**src/rtl/program_loader.sv**
```systemverilog
// Streams an image buffer into a CPU over its ready/done_load handshake, then
// waits for the CPU to halt and latches its output.
module program_loader #(
  parameter int PROG_BYTES  = 16,
  parameter int TIMEOUT_CYC = 255
) (
  input  logic       clk,
  input  logic       rst,
  input  logic       img_we,
  input  logic [3:0] img_addr,
  input  logic [7:0] img_data,
  input  logic [4:0] prog_len,
  input  logic       start,
  input  logic       abort,
  input  logic       cpu_ready,
  input  logic       cpu_done_load,
  input  logic       cpu_halt,
  input  logic [7:0] cpu_out,
  output logic       programming,
  output logic [7:0] ui_data,
  output logic       busy,
  output logic       halted,
  output logic [7:0] result,
  output logic [4:0] bytes_sent,
  output logic [1:0] err_code
);
  localparam int AW = (PROG_BYTES > 1) ? $clog2(PROG_BYTES) : 1;

  localparam logic [2:0] S_IDLE      = 3'd0;
  localparam logic [2:0] S_ARM       = 3'd1;
  localparam logic [2:0] S_SEND      = 3'd2;
  localparam logic [2:0] S_WAIT_DONE = 3'd3;
  localparam logic [2:0] S_RUN       = 3'd4;
  localparam logic [2:0] S_DONE      = 3'd5;
  localparam logic [2:0] S_ERROR     = 3'd6;

  localparam logic [1:0] E_NONE    = 2'b00;
  localparam logic [1:0] E_TIMEOUT = 2'b01;
  localparam logic [1:0] E_EARLY   = 2'b10;
  localparam logic [1:0] E_LEN     = 2'b11;

  logic [7:0] image [PROG_BYTES];
  logic [2:0] state, state_n;
  logic [1:0] err_n;
  logic [4:0] len;
  logic [7:0] wait_cnt;
  logic       ready_q, done_q, halt_q;

  logic idle_like, loading_n, any_edge, ready_fall, halt_rise, len_bad, timeout, last_byte;

  assign idle_like  = (state == S_IDLE) || (state == S_DONE) || (state == S_ERROR);
  assign loading_n  = (state_n == S_ARM) || (state_n == S_SEND) || (state_n == S_WAIT_DONE);
  assign any_edge   = (ready_q ^ cpu_ready) | (done_q ^ cpu_done_load);
  assign ready_fall = ready_q & ~cpu_ready;
  assign halt_rise  = cpu_halt & ~halt_q;
  assign len_bad    = (prog_len == 5'd0) || (prog_len > 5'(PROG_BYTES));
  // Any handshake edge this cycle counts as progress, even at the limit.
  assign timeout    = (wait_cnt == 8'(TIMEOUT_CYC)) && !any_edge;
  assign last_byte  = ready_fall && (5'(bytes_sent + 5'd1) == len);

  assign ui_data = (state == S_SEND) ? image[bytes_sent[AW-1:0]] : 8'h00;

  always_comb begin
    state_n = state;
    err_n   = err_code;
    if (abort) begin
      state_n = S_IDLE;
    end else begin
      case (state)
        S_IDLE, S_DONE, S_ERROR: begin
          if (start) begin
            if (len_bad) begin
              state_n = S_ERROR;
              err_n   = E_LEN;
            end else begin
              state_n = S_ARM;
              err_n   = E_NONE;
            end
          end
        end
        S_ARM, S_SEND: begin
          if (cpu_done_load && (bytes_sent < len)) begin
            state_n = S_ERROR;
            err_n   = E_EARLY;
          end else if (timeout) begin
            state_n = S_ERROR;
            err_n   = E_TIMEOUT;
          end else if (state == S_ARM) begin
            if (cpu_ready) state_n = S_SEND;
          end else if (last_byte) begin
            state_n = S_WAIT_DONE;
          end
        end
        S_WAIT_DONE: begin
          if (cpu_done_load) begin
            state_n = S_RUN;
          end else if (timeout) begin
            state_n = S_ERROR;
            err_n   = E_TIMEOUT;
          end
        end
        S_RUN: if (halt_rise) state_n = S_DONE;
        default: state_n = S_IDLE;
      endcase
    end
  end

  always_ff @(posedge clk) begin
    if (rst) begin
      state       <= S_IDLE;
      err_code    <= E_NONE;
      programming <= 1'b0;
      busy        <= 1'b0;
      halted      <= 1'b0;
      result      <= 8'h00;
      bytes_sent  <= 5'd0;
      len         <= 5'd0;
      wait_cnt    <= 8'd0;
      ready_q     <= 1'b0;
      done_q      <= 1'b0;
      halt_q      <= 1'b0;
    end else begin
      state       <= state_n;
      err_code    <= err_n;
      programming <= loading_n;
      busy        <= !((state_n == S_IDLE) || (state_n == S_DONE) || (state_n == S_ERROR));
      ready_q     <= cpu_ready;
      done_q      <= cpu_done_load;
      halt_q      <= cpu_halt;

      if (!abort) begin
        if (idle_like && start && !len_bad) begin
          bytes_sent <= 5'd0;
          halted     <= 1'b0;
          result     <= 8'h00;
          len        <= prog_len;
        end
        if (state == S_SEND && ready_fall) bytes_sent <= bytes_sent + 5'd1;
        if (state == S_RUN && halt_rise) begin
          result <= cpu_out;
          halted <= 1'b1;
        end
      end

      if (!loading_n || state_n != state || any_edge) wait_cnt <= 8'd0;
      else                                            wait_cnt <= wait_cnt + 8'd1;
    end
  end

  // Image survives reset; a start in the same cycle wins over the write.
  always_ff @(posedge clk) begin
    if (img_we && !busy && !start) image[img_addr[AW-1:0]] <= img_data;
  end

endmodule

```
**config.mk**
```make
export PLATFORM = ihp-sg13g2
export DESIGN_NAME = program_loader
export DESIGN_NICKNAME = d
export VERILOG_FILES = /design/src/rtl/program_loader.sv
export SDC_FILE = /design/constraint.sdc
export NUM_CORES = 1
export LEC_CHECK = 0
export BUFFER_PORTS_ARGS = -buffer_cell sg13g2_buf_2
export CORE_ASPECT_RATIO = 1.4
export CORE_UTILIZATION = 54
export CTS_CLUSTER_SIZE = 4
export DETAILED_ROUTE_END_ITERATION = 8
export MAX_ROUTING_LAYER = Metal4
export PLACE_DENSITY = 0.83
export SLEW_MARGIN = 0
export SYNTH_ARGS = -nofsm -noshare
export SYNTH_HDL_FRONTEND = slang
export SYNTH_SLANG_ARGS = --single-unit
```
**constraint.sdc**
```tcl
create_clock -name clk -period 1.6 [get_ports clk]
set_clock_uncertainty 0.05 [all_clocks]
set_input_delay 0.32 -clock clk [delete_from_list [all_inputs] [get_ports clk]]
set_output_delay 0.32 -clock clk [all_outputs]
set_load 0.02 [all_outputs]
```
Yosys cells after proc, flatten, opt, wreduce, memory -nomap -nowiden

Memory sizes are Yosys's and may differ from the RTL's. A register that Yosys moved wholly into a read port is not among the register bits.
Index checks and enable logic that the tools add are counted.

Register bits: 37
Memory bits (writable): 128
Logic and storage cells: 107
Memories kept: 1

Memory list:

| name  | words | bits a word | read ports | clocked after Yosys merged registers in | write ports | RTL line | text |
|---|---|---|---|---|---|---|---|
| image | 16    | 8           | 1          | 1                                       | 1           | 42       | `logic [7:0] image [PROG_BYTES];` |

Add/sub/neg operators: 2
Magnitude comparators: 2
Equality and inequality tests: 16
Mux-type cells: 29
Bitwise operators: 8
Reductions and logical operators: 37

Operator list:

| operator            | count |
|---|---|
| $mux 3              | 11 |
| $mux 8              | 3 |
| $eq 3x3->1 const B  | 5 |
| $eq 3x2->1 const B  | 4 |
| $pmux 3 s4          | 1 |
| $mux 2              | 5 |
| $mux 5              | 2 |
| $logic_and 1x1->1   | 9 |
| $logic_or 1x1->1    | 9 |
| $add 8x1->8 const B | 1 |
| $eq 8x8->1 const B  | 1 |
| $mux 4              | 2 |
| $eq 3x1->1 const B  | 2 |
| $logic_not 1->1     | 6 |
| $logic_not 3->1     | 2 |
| $pmux 2 s3          | 1 |
| $reduce_and 2->1    | 3 |
| $add 5x1->5 const B | 1 |
| $eq 5x5->1          | 1 |
| $gt 5x5->1 const B  | 1 |
| $logic_not 5->1     | 1 |
| $lt 5x5->1          | 1 |
| $mux 1              | 4 |
| $ne 2x2->1 const B  | 2 |
| other kinds (10)    | 16 |

Depth between registers and ports, before layout

Gate-level depths: netlist of the first run.

Depth in word-level cells: 16
Gate-level depth with buffers: 10

Least setup slack after synthesis of the first run

No wires, ideal clock.

Path type: register to output
From: reg with a tool-made name
To: out ui_data[0]
Data arrival time: 1.259 ns
Required time: 1.230 ns
Slack: -0.029 ns
Stages on the path, launching flop included: 6
Buffers on the path: 2
Path through: dfrbpq_1 > buf_1 > buf_1 > mux4_1 > mux4_1 > nor2b_1

RTL lines:

| element   | RTL line | text |
|---|---|---|
| to (decl) | 20       | `output logic [7:0] ui_data,` |

==> results list, run 1 <==
- Measured against its own limit, the worst slew margin works out to 85.8%.
- Most common cell after layout, fill and taps aside: sg13g2_tiehi
- Total count of max-transition violations in the final report: 0
- Maximum clock frequency: 568 MHz
- Fin Setup TNS: -1150 ps
* Worst Path Arrival: 1390 ps
- In this run the horizontal extent of the chip is 178 microns.
* Final Worst Setup Slack: -159 ps
* Clock tree buffer depth: 3
- The pre-antenna-repair detailed-routing pass consisted of 4 iterations.
- Inst Count DP: 942
- Max-fanout violation count: 1
- The cell count after synthesis came out at 681.
* Worst Hold Margin: 72.6 ps
* Violations in the final reports: fanout limit, setup timing
- RSZ-0062 raised after global routing: yes
* Area growth from synthesis to final layout: 25.7%
- Path class of the lowest-slack min-delay path: input port to flip-flop
- Measured in cells, the most critical reg-to-reg path has a length of 8.
* Global-route wire length before repair: 43,500 microns
* Min Tclk post-route: 1760 ps
- For this design the static power due to leakage is 696 nW.
* Number of distinct library cells after synthesis: 36
* Maximum level of the CTS H-tree: 5
- Dominant delay contributor by cell family on the critical path: multiplexers
- Clock Sink Count: 169
* Hold-critical path depth: 2
- Sequential cells were found to cover 53.7% of the synthesized design area.
* Core area: 0.0280 sq mm
- For this run, the number of Yosys warnings is 1.
- Via count of the first global-routing pass: 6,092
* Ordered list of cells on the worst path: buf_16 > buf_16 > mux4_1 > mux4_1 > nor2b_1 > buf_2
* Fraction of layout cells with a size suffix above 1: 16.8%
- Iter 0 DRT Violations: 258
- Post-DR vias/cell: 5.81
- Antenna violations before repair: 0
* Slowest stage cell on the critical path: sg13g2_mux4_1
* Type of the setup path with the least slack: flip-flop to output pin
- Worst Path Buf+Inv: 3
* IR Drop Worst-Case VDD: 0.00708 V
- Leading cell types by total area after synthesis: sg13g2_dfrbpq_1 54%, sg13g2_mux2_1 16%, sg13g2_mux4_1 9.9%
- In this run the power density over the cells is 629 mW/mm^2.
- The synthesized design spends more area on one cell type than any other, namely sg13g2_dfrbpq_1.
- The final critical path takes up 110% of the cycle.
- Maximum single-stage delay on the critical path: 210 ps
- Number of routed nets with antenna violations: 0
* Starting Density: 55.0%
* DIE AREA: 0.0418 sq mm
- Tap cells: 0
* Reg clk slew, reported paths: 30 ps
- Pin count of the biggest net entering global routing: 17
- Among all flip-flop cells after synthesis, the most frequent one is sg13g2_dfrbpq_1.
* Most frequent cells in the layout: 169 x sg13g2_tiehi, 166 x sg13g2_dfrbpq_1, 134 x sg13g2_mux2_1, 71 x sg13g2_buf_1, 65 x sg13g2_buf_2
- The worst setup path is captured at an output pin.
* Kind of start point of the critical path: flip-flop
* Antenna cells: 0
* Sum of routed wire length over all layers: 28,100 microns
- Setup violations remaining at the end of the flow were counted as 8.
* Clock insertion delay at the later pin of the skew report: 360 ps
- GRT overflow: 0
- Post-Synthesis Cell Area: 0.0154 sq mm
* Total I/O pin count: 59
- Post-synthesis area per instance: 22.6 sq um
- Measured slew at the worst slew-check pin: 357 ps
* Vertical extent of the die: 235 microns
- The synthesized design contains 169 register bits.
- Power comes to 12.2 mW.
- CTS placed an instance of sg13g2_buf_8 at the clock tree root.
- Counting buffers and inverters, the worst setup path is 6 cells deep.
* Outcome: complete, but fails checks
- Req. time, crit path: 1230 ps
- TritonCTS created 49 clock buffers.
* Vias after detailed routing: 5,829
- The tool flagged a number of max-cap violations equal to 0.
- Dividing the detail-routed wire length by the instance count gives 28.0 microns.
- Final count of hold timing violations: 0
* I/O Buffers: 58
- Summed over its instances, the top area cell type makes up 53.7% of the synthesized netlist area.
- Number of rows created at floorplan: 52
- The finished layout holds 1,004 standard cells, fillers aside.
- TritonCTS built the clock tree.
* Maximum fanout along the worst path: 8
- The wire-length estimate of the detail-placed layout is 20,000 microns.
* Total number of nets in the final design: 1,030
- Final GP Congestion: 0.593
- Total routing usage reported by global routing: 12.7%
- In the routed design, unresolved DRC markers number 0.
## kinds of logic after synthesis
kind of cell | after synthesis | share of synthesized area, %
DFF | 169 | 53.7
xor gates and xnor gates | 13 | 1.22
AOI/OAI and AO/OA | 57 | 3.54
muxes | 175 | 25.8
and+or+nand+nor | 182 | 11.1
buffers and inverters | 84 | 4.66
other | 1 | 0.0471
## worst paths after layout
| kind | from | end | slack, ps |
|---|---|---|---|
| max | flip-flop | ui_data[3] | -160 |
| min | cpu_halt | halt_q$_SDFF_PP0_ | 70 |
| max reg2reg | wait_cnt[0]$_SDFF_PP0_ | busy$_SDFF_PP0_ | 90 |
| min reg2reg | result[0]$_SDFFE_PP0P_ | result[0]$_SDFFE_PP0P_ | 240 |
## cell type report
type	instances	area [sq um]
Clock buffer	49	1500
Clock inverter	9	49.0
Fill cell	1180	8630
Inverter	14	76.2
Multi-Input combinational cell	427	6440
Sequential cell	169	8280
Tie cell	169	1230
Timing Repair Buffer	167	1810
## per-stage QoR
step | util, % | area [sq um] | worst slack, ps
4_1_cts | 68.9 | 19300 | -194
2_1_floorplan | - | 16600 | 33.8
3_5_place_dp | 62.8 | 17600 | -104
3_3_place_gp | 62.8 | 17600 | -81.0
6_report | 69.2 | 19400 | -159
5_1_grt | 69.2 | 19400 | -229
## worst reg2reg max path, delay by kind of cell, from the launching register on
family,cells,stage delay [ps]
AO/OA/AOI/OAI,2,280
buffers and inverters,1,130
flip-flops,1,230
multiplexers,1,130
AND/OR/NAND/NOR,4,570
## cells in the mapped netlist (14+ instances only)
library cell and number:
sg13g2_nor2b_1 29, sg13g2_inv_1 14, sg13g2_o21ai_1 19, sg13g2_mux2_1 134
sg13g2_nor2_1 28, sg13g2_nand2b_1 15, sg13g2_buf_1 54, sg13g2_a21oi_1 30
sg13g2_nand2_1 33, sg13g2_mux4_1 40, sg13g2_dfrbpq_1 169
## routing by layer
metal / vias to the layer above / track usage [%] / part of all wire [%] / routed length (microns)
Metal1: 3058 / - / - / -
Metal2: 2667 / 25.4 / 59 / 16700
Metal3: 104 / 12.5 / 38 / 10800
Metal4: 0 / 0.0852 / 2.2 / 625
Metal5: - / - / 0 / 0
## power by group
part           internal, mW  switching [mW]  total, mW
registers              6.60           0.256       6.86
logic                 0.594           0.349      0.944
clock network          2.98            1.41       4.39
total                  10.2            2.02       12.2
## flip-flops by register name (all words and copies together) (netlist names), named ones only
name and flops:
image 128, wait_cnt 8, result 8, halt_q 1, state 3, err_code 2, len 5, done_q 1
programming 1, bytes_sent 5, busy 1, halted 1, ready_q 1
## timing repair
item / CTS / global route
endpoints found under the setup margin: 8 / 16
gates resized for setup: 14 / 12
hold buffers: 0 / 0
setup buffers: 0 / 4
pin swaps: 0 / 2
Power figures use the tool's default switching activity.
==> run 2: changes to the inputs <==
--- a/config.mk
+++ b/config.mk
@@ -5,11 +5,13 @@
 export SDC_FILE = /design/constraint.sdc
 export NUM_CORES = 1
 export LEC_CHECK = 0
+export ABC_AREA = 1
 export BUFFER_PORTS_ARGS = -buffer_cell sg13g2_buf_2
 export CORE_ASPECT_RATIO = 1.4
 export CORE_UTILIZATION = 54
 export CTS_CLUSTER_SIZE = 4
 export DETAILED_ROUTE_END_ITERATION = 8
+export HOLD_SLACK_MARGIN = 0.08
 export MAX_ROUTING_LAYER = Metal4
 export PLACE_DENSITY = 0.83
 export SLEW_MARGIN = 0
==> constraint.sdc (replaced) <==
create_clock -name clk -period 1.6 [get_ports clk]
set_clock_uncertainty 0.05 [all_clocks]
set_input_delay 0.24 -clock clk [delete_from_list [all_inputs] [get_ports clk]]
set_output_delay 0.24 -clock clk [all_outputs]
set_load 0.02 [all_outputs]
==> run 2 against run 1 <==
Net effect: largest cell class unchanged; final cell count up 40%; the run still ends with fanout limit, setup timing unresolved; flip-flop and latch count did not move; critical path type unchanged; non-clock buffer count increased by 64; register-to-register slack worse by 140 ps.
==> results list, run 2 <==
- The number of sinks on the clock net was 169 (unchanged).
* Highest layer used for signal routing: Metal4
* Maximum clock frequency: 579 MHz (+1.9%)
- The overall global routing resource usage is 14.4% (+1.8 points).
- Antenna violations before repair: 0 (unchanged)
* Post-Synthesis Cell Area: 0.0153 sq mm (-1.1%)
* Maximum level of the CTS H-tree: 5 (unchanged)
- The worst setup path is of the flip-flop to output pin kind.
- Metal2 wire length: 18,900 microns (+13%)
* Vertical extent of the die: 234 microns (-0.48%)
* Post-synthesis area per instance: 15.2 sq um (-33%)
* Max Cap Violations: 0 (unchanged)
* Measured slew at the worst slew-check pin: 227 ps (-130 ps)
* Synth cell count leaders: 204 x sg13g2_nand2_1, 169 x sg13g2_dfrbpq_1, 150 x sg13g2_o21ai_1
* GRT overflow: 0 (unchanged)
- First-pass detailed-route iteration total: 4 (unchanged)
* Most frequent cells in the layout: 194 x sg13g2_nand2_1, 169 x sg13g2_tiehi, 160 x sg13g2_dfrbpq_1, 150 x sg13g2_o21ai_1, 115 x sg13g2_nand3_1
- Origin of the worst min-delay path: img_data[4]
- Worst Path Buf+Inv: 5 (+2)
- RSZ-0062 raised after global routing: yes
- The startpoint identified for the worst register-to-register timing path is wait_cnt[1]$_SDFF_PP0_.
- The half-perimeter wire length after detailed placement came to 22,400 microns (+12%).
- Horizontal die dimension: 177 microns (-0.45%)
- The sum of Metal3 wire segment lengths after detailed routing is 12,000 microns (+12%).
- The run finished, with violations left.
* Final count of hold timing violations: 0 (unchanged)
- The critical path data arrival time was 1440 ps (+50 ps).
- The site row count was 52 (unchanged).
* Wirelength per Cell: 23.3 microns (-17%)
- DIE AREA: 0.0414 sq mm (-0.92%)
* Most common cell after layout, fill and taps aside: sg13g2_nand2_1
- Share of the yosys chip area belonging to registers: 54.3% (+0.61 points)
* Min Tclk post-route: 1730 ps (-32.9 ps)
- By area the synthesized netlist is led by sg13g2_dfrbpq_1 54%, sg13g2_nand2_1 9.7%, sg13g2_o21ai_1 8.9%.
- Most instantiated flip-flop cell in the synthesis netlist: sg13g2_dfrbpq_1
- The post-detailed-route DRC marker count came to 0 (unchanged).
* Antenna cells: 0 (unchanged)
- Path class of the lowest-slack min-delay path: input port to flip-flop
- Post-route non-filler standard cell count: 1,408 (+40%)
- Starting Density: 54.8% (-0.25 points)
- The count of different cell masters after synthesis was 25 (-31%).
- The post-route fraction of the period consumed by the critical path was 108% (-2.1 points).
* Max-fanout violation count: 1 (unchanged)
* IR Drop Worst-Case VDD: 0.00848 V (+20%)
- The flip-flop and latch count after synthesis came to 169 (unchanged).
- Dominant delay contributor by cell family on the critical path: buffers and inverters
- The routed wire length on Metal4 is 1870 microns (+200%).
* Most instantiated library cell after synthesis: sg13g2_nand2_1
* Area growth from synthesis to final layout: 34.4%
* Final Worst Setup Slack: -126 ps (+32.9 ps)
- The synthesized instance count came to 1,006 (+48%).
- The fraction of layout cells with a size suffix above 1 was 14.8% (-2.1 points).
- The final count of pins violating max slew is 0 (unchanged).
- The maximum number of pins on one net before global-route repair came to 17 (unchanged).
* Power density over the cells: 598 mW/mm^2 (-4.9%)
- Violations in the final reports: fanout limit, setup timing
- Inst Count DP: 1,296 (+38%)
- The wire length of the first global-routing pass is 50,300 microns (+16%).
- The area of the core was 0.0278 sq mm (-0.67%).
- The number of I/O port buffers is 58 (unchanged).
- The final RePlAce weighted congestion came to 0.661 (+11%).
- The number of flip-flops in the largest register came to 128 (unchanged).
* Sum of routed wire length over all layers: 32,800 microns (+17%)
- TritonCTS clock tree: built
- The delay contributed by the slowest stage of the critical path was 210 ps (about the same).
* Final core utilization: 73.6% (+4.4 points)
* Number of failing setup endpoints in the final timing report: 17 (+9)
* Ordered list of cells on the worst path: inv_4 > buf_16 > buf_16 > buf_1 > nand2b_1 > nand3_1 > nand3_1 > nand3_1 > a21oi_2 > buf_8
- Critical path capture point type: output pin
- The number of top-level pins is 59 (unchanged).
* Vias after detailed routing: 7,977 (+37%)
- Clock tree buffer depth: 3 (unchanged)
* Clock insertion delay at the later pin of the skew report: 370 ps (about the same)
- Count of yosys warnings during synthesis: 1 (unchanged)
* CTS root buf: sg13g2_buf_8
- The critical-path maximum fanout was 7 (-1).
* Via count of the first global-routing pass: 7,788 (+28%)
- The smallest hold slack is 104 ps (+31.1 ps).
- The worst path required time is 1310 ps (+80 ps).
* Slowest stage cell on the critical path: sg13g2_dfrbpq_2
* Reg clk slew, reported paths: 30 ps (about the same)
- The via-per-instance ratio was 5.67 (-2.4%).
- The most numerous cell type found on the critical path is sg13g2_nand3_1.
- The number of well-tap cells placed is 0 (unchanged).
- The cell leakage power is 619 nW (-11%).
* Leading area contributor after synthesis: sg13g2_dfrbpq_1
- Kind of start point of the critical path: flip-flop
- The worst relative slew slack came to 90.9% (+5.2 points).
- Area share of the leading cell type in the synthesized netlist: 54.3% (+0.61 points)
* TritonCTS buffer count: 49 (unchanged)
* Number of routed nets with antenna violations: 0 (unchanged)
- Cell area after placement: 0.0176 sq mm (about the same)
- Finished Cell Area: 0.0205 sq mm (+5.7%)
* Total number of nets in the final design: 1,434 (+39%)
- The number of DRC markers after the initial detailed-route iteration is 664 (+160%).
## run 2: cell count changes in the layout (fill, tap and decap cells not counted), sizes merged, moves of 12 or more
cell	previous run	this run
dlygate4sd3	0	20
o21ai	19	150
nor2b	29	17
buf	216	260
a21oi	30	42
mux4	40	0
nand3	10	115
mux2	135	0
nand2b	15	108
nand2	34	213
inv	23	73
## run 2: cell families (layout without fill, tap and decap cells)
| kind of cell | count (synthesis) | count (layout) | synth area share (%) |
|---|---|---|---|
| AOI/OAI and AO/OA | 206 | 206 | 12.5 |
| DFF | 169 | 169 | 54.3 |
| xor gates and xnor gates | 9 | 9 | 0.857 |
| and+or+nand+nor | 502 | 502 | 27.2 |
| other | 1 | 169 | 0.0476 |
| buffers and inverters | 119 | 353 | 5.09 |
## run 2: final cells by class
cell class | count | area (sq um)
sequential | 169 | 8300
clock buffer | 49 | 1500
clock inverter | 9 | 49.0
fill | 1192 | 7340
tie | 169 | 1230
inverter | 64 | 377
timing repair buffer | 231 | 2700
multi-input combinational | 717 | 6340
## run 2: path summary, 6_finish.rpt
check	endpoint	slack [ps]	cells past startpoint
hold / removal	image[3][4]$_DFFE_PP_	100	3
setup / recovery	ui_data[1]	-130	10
setup reg to reg	wait_cnt[3]$_SDFF_PP0_	-50	18
hold reg to reg	image[10][7]$_DFFE_PP_	240	2
## run 2: worst reg2reg max path: stages (launching register included)
cell             delay, ps
sg13g2_dfrbpq_2        190
sg13g2_nand2_2          60
sg13g2_buf_1            70
sg13g2_buf_1            60
sg13g2_buf_1            60
sg13g2_buf_1            70
sg13g2_buf_1            60
sg13g2_buf_1            70
sg13g2_buf_1            60
sg13g2_buf_1            70
sg13g2_buf_1            60
sg13g2_buf_1            60
sg13g2_buf_1            60
sg13g2_buf_1            60
sg13g2_buf_1            60
sg13g2_buf_1            90
sg13g2_o21ai_1          90
sg13g2_nor2b_1         120
sg13g2_nor2b_1         100
## run 2: routing by layer
metal | GRT usage (%) | vias up
Metal1 | - | 4073
Metal2 | 29.2 | 3624
Metal3 | 13.9 | 280
Metal4 | 0.269 | 0
Metal5 | - | -
## run 2: stage by stage
stage               total power [mW]  setup slack [ps]  TNS [ps]
finish                          12.3              -126      -700
global route                    12.6              -222     -2560
CTS                             12.2             -41.3      -292
detailed placement              7.79             -90.4      -603
global placement                7.73             -6.76     -38.0
floorplan                       7.52              30.8         0
## run 2: what timing repair did
item,in CTS,in global routing
gates cloned,0,0
endpoints found under the setup margin,16,29
pin swaps,38,25
resized for setup,74,38
setup buffers,26,9
hold endpoints to repair,24,0
hold buffers,20,0
## run 2: power breakdown
| part | internal (mW) | switching [mW] |
|---|---|---|
| clock | 2.98 | 1.41 |
| combinational | 0.498 | 0.541 |
| sequential | 6.61 | 0.220 |
==> run 3: changes to the inputs <==
--- a/config.mk
+++ b/config.mk
@@ -8,12 +8,13 @@
 export ABC_AREA = 1
 export BUFFER_PORTS_ARGS = -buffer_cell sg13g2_buf_2
 export CORE_ASPECT_RATIO = 1.4
-export CORE_UTILIZATION = 54
+export CORE_UTILIZATION = 55
+export CTS_BUF_LIST = sg13g2_buf_4
 export CTS_CLUSTER_SIZE = 4
 export DETAILED_ROUTE_END_ITERATION = 8
 export HOLD_SLACK_MARGIN = 0.08
 export MAX_ROUTING_LAYER = Metal4
-export PLACE_DENSITY = 0.83
+export PLACE_DENSITY = 0.84
 export SLEW_MARGIN = 0
 export SYNTH_ARGS = -nofsm -noshare
 export SYNTH_HDL_FRONTEND = slang
==> run 3 against run 2 <==
Net effect: the flow still finishes with violations (fanout limit, setup timing); worst hold slack better by 17 ps; wire length is 6.5% lower; worst setup slack gained 2.3 ps; first-iteration DRC count decreased by 19%; final cell count shrank 1.3%; critical path type unchanged; critical endpoint is now ui_data[4]; highest routed layer unchanged.
==> results list, run 3 (synthesized netlist as in run 2, its figures left out) <==
* Outcome: complete, but fails checks
- The final reports fail on fanout limit, setup timing.
* Vias after detailed routing: 7,850 (-1.6%)
* Slowest stage cell on the critical path: sg13g2_dfrbpq_2
- In this run the clock root is driven by a sg13g2_buf_4.
* Core area: 0.0270 sq mm (-2.9%)
- The number of max-fanout violations in the final report was 1 (unchanged).
- The sequential share of power is 67.9% (+12 points).
- Among cell families on the critical path, the largest total delay comes from buffers and inverters.
- Finished Cell Area: 0.0193 sq mm (-5.7%)
- GRT overflow: 0 (unchanged)
* Clock insertion delay at the later pin of the skew report: 390 ps (+20 ps)
* Global-route wire length before repair: 48,600 microns (-3.3%)
- The smallest hold slack was 121 ps (+17.3 ps).
- Critical register-to-register path startpoint: bytes_sent[3]$_SDFFE_PP0P_
* Critical path capture point type: output pin
- The average routed wire per standard cell was 22.1 microns (-5.2%).
- Total routing usage reported by global routing: 14.1% (-0.34 points)
- Worst Path Arrival: 1430 ps (about the same)
* Area growth from synthesis to final layout: 26.8%
* Clock tree buffer depth: 3 (unchanged)
* Sum of routed wire length over all layers: 30,700 microns (-6.5%)
- Pin count of the biggest net entering global routing: 17 (unchanged)
- Final Worst Setup Slack: -124 ps (+2.33 ps)
* Via count of the first global-routing pass: 7,599 (-2.4%)
- Req. time, crit path: 1310 ps (about the same)
* Ordered list of cells on the worst path: buf_8 > buf_16 > buf_8 > nand2b_1 > nand3_1 > nand3_1 > nand3_1 > a21oi_2 > buf_8
- Setup repair after global routing could not meet its margin everywhere.
- Leak: 604 nW (-2.4%)
- The worst relative slew slack was 90.7% (-0.25 points).
- The number of nets with antenna violations after routing was 0 (unchanged).
- The final count of pins violating max slew was 0 (unchanged).
- The sum of negative setup slack was -1090 ps (-385 ps).
* Switching pwr: 1.79 mW (-17%)
* Multi-input gate area: 0.00628 sq mm (-0.83%)
- Maximum clock frequency: 580 MHz (+0.13%)
- The number of antenna violations at the first check in global routing was 0 (unchanged).
- Clock share of power: 21.9% (-14 points)
- The fraction of layout cells with a size suffix above 1 was 13.6% (-1.2 points).
* TritonCTS clock tree: built
- Switching share of power: 17.9% (+0.18 points)
* Vertical extent of the die: 232 microns (-0.78%)
- The worst setup slack after placement came to -27.2 ps (+63.3 ps).
- The CTS buffer count was 49 (unchanged).
* Final GP Congestion: 0.671 (+1.5%)
* Worst Path Buf+Inv: 4 (-1)
- Clock Sink Count: 169 (unchanged)
- The level count of the clock H-tree is 5 (unchanged).
- The worst hold path belongs to the class input port to flip-flop.
- The number of violations of the max-capacitance limit came to 0 (unchanged).
* DP Wirelength: 22,500 microns (+0.56%)
- Inst Count DP: 1,300 (+0.31%)
- I/O Buffers: 58 (unchanged)
- Total number of nets in the final design: 1,415 (-1.3%)
- Reg clk slew, reported paths: 40 ps (about the same)
- Maximum single-stage delay on the critical path: 210 ps (about the same)
- The largest vdd supply drop is 0.0303 V (+260%).
- Number of rows created at floorplan: 51 (-1.9%)
* First-pass detailed-route iteration total: 5 (+1)
- The number of well-tap cells placed is 0 (unchanged).
- Min Tclk post-route: 1720 ps (-2.33 ps)
- Starting Density: 56.4% (+1.6 points)
- Final count of hold timing violations: 0 (unchanged)
- The startpoint identified for the worst hold timing path is img_data[0].
* Flip-flop count of the largest register after layout: 128 (unchanged)
- STA classifies the critical path startpoint as a flip-flop.
- Cell Int Power: 8.22 mW (-18%)
- Total I/O pin count: 59 (unchanged)
- Horizontal die dimension: 176 microns (-0.73%)
- The overall die area came to 0.0408 sq mm (-1.5%).
* Type of the setup path with the least slack: flip-flop to output pin
- Post-DR vias/cell: 5.65 (-0.25%)
- Iter 0 DRT Violations: 540 (-19%)
- Most frequent cells in the layout: 201 x sg13g2_nand2_1, 169 x sg13g2_tiehi, 161 x sg13g2_dfrbpq_1, 150 x sg13g2_o21ai_1, 115 x sg13g2_nand3_1
- The placed instance area is 0.0176 sq mm (+0.15%).
- The critical-path maximum fanout is 6 (-1).
* Power density over the cells: 518 mW/mm^2 (-13%)
- Antenna cells: 0 (unchanged)
* Measured slew at the worst slew-check pin: 234 ps (+6.21 ps)
- Number of failing setup endpoints in the final timing report: 16 (-1)
- Share of the clock period used by the worst path after layout: 108% (-0.15 points)
- Sequential cell area in the final layout: 0.00829 sq mm (about the same)
* Final-layout fill cell count: 1,217 (+2.1%)
- The post-detailed-route DRC marker count came to 0 (unchanged).
* Post-route non-filler standard cell count: 1,389 (-1.3%)
- The library cell used most frequently in the layout, excluding fill and tap cells, is sg13g2_nand2_1.
* Fraction of power consumed by combinational cells: 10.2% (+1.7 points)
==> run 3: final cells by class <==
| cell class | instances | area share, % |
|---|---|---|
| clock inverter | 9 | 0.253 |
| multi-input combinational | 717 | 32.5 |
| clock buffer | 49 | 3.68 |
| timing repair buffer | 212 | 12.4 |
| sequential | 169 | 42.9 |
| tie | 169 | 6.34 |
| inverter | 64 | 1.93 |
==> run 3: power by group through the flow <==
stage               clock network (mW)  registers (mW)  logic (mW)
finish                            2.19            6.80        1.02
floorplan                            0            6.79       0.723
CTS                               2.20            6.80       0.982
global route                      2.40            6.84        1.15
global placement                     0            6.84       0.888
detailed placement                   0            6.86       0.926
==> run 3: metal layers <==
layer | vias to the layer above | GRT usage, % | wire length (microns)
Metal5 | - | - | 0
Metal4 | 0 | 0.482 | 2360
Metal3 | 349 | 13.6 | 11600
Metal2 | 3466 | 28.3 | 16700
Metal1 | 4035 | - | -
==> run 3: worst paths after layout <==
kind         slack [ps]                     end  cells after the start
max                -120              ui_data[4]                      9
min                 120   image[7][0]$_DFFE_PP_                      3
max reg2reg         -30  wait_cnt[7]$_SDFF_PP0_                     15
min reg2reg         240   image[6][2]$_DFFE_PP_                      2
==> run 3: through the flow <==
step	utilization (%)	total power, mW
5_1_grt	71.5	10.4
4_1_cts	71.0	9.98
6_report	71.5	10.0
3_3_place_gp	65.3	7.73
2_1_floorplan	-	7.52
3_5_place_dp	65.3	7.79
==> run 3: repair_timing <==
item / in CTS / in global routing
setup buffers: 4 / 3
endpoints found under the hold margin: 28 / 1
endpoints found under the setup margin: 16 / 37
pin swaps: 23 / 18
gates resized for setup: 53 / 22
hold buffers: 23 / 1
gates cloned: 0 / 0
==> run 3: worst reg2reg max path, delay by kind of cell (launching register included) <==
| kind | cells | stage delay (ps) |
|---|---|---|
| flops | 1 | 230 |
| simple gates | 11 | 910 |
| compound gates | 2 | 170 |
| buf+inv | 2 | 150 |
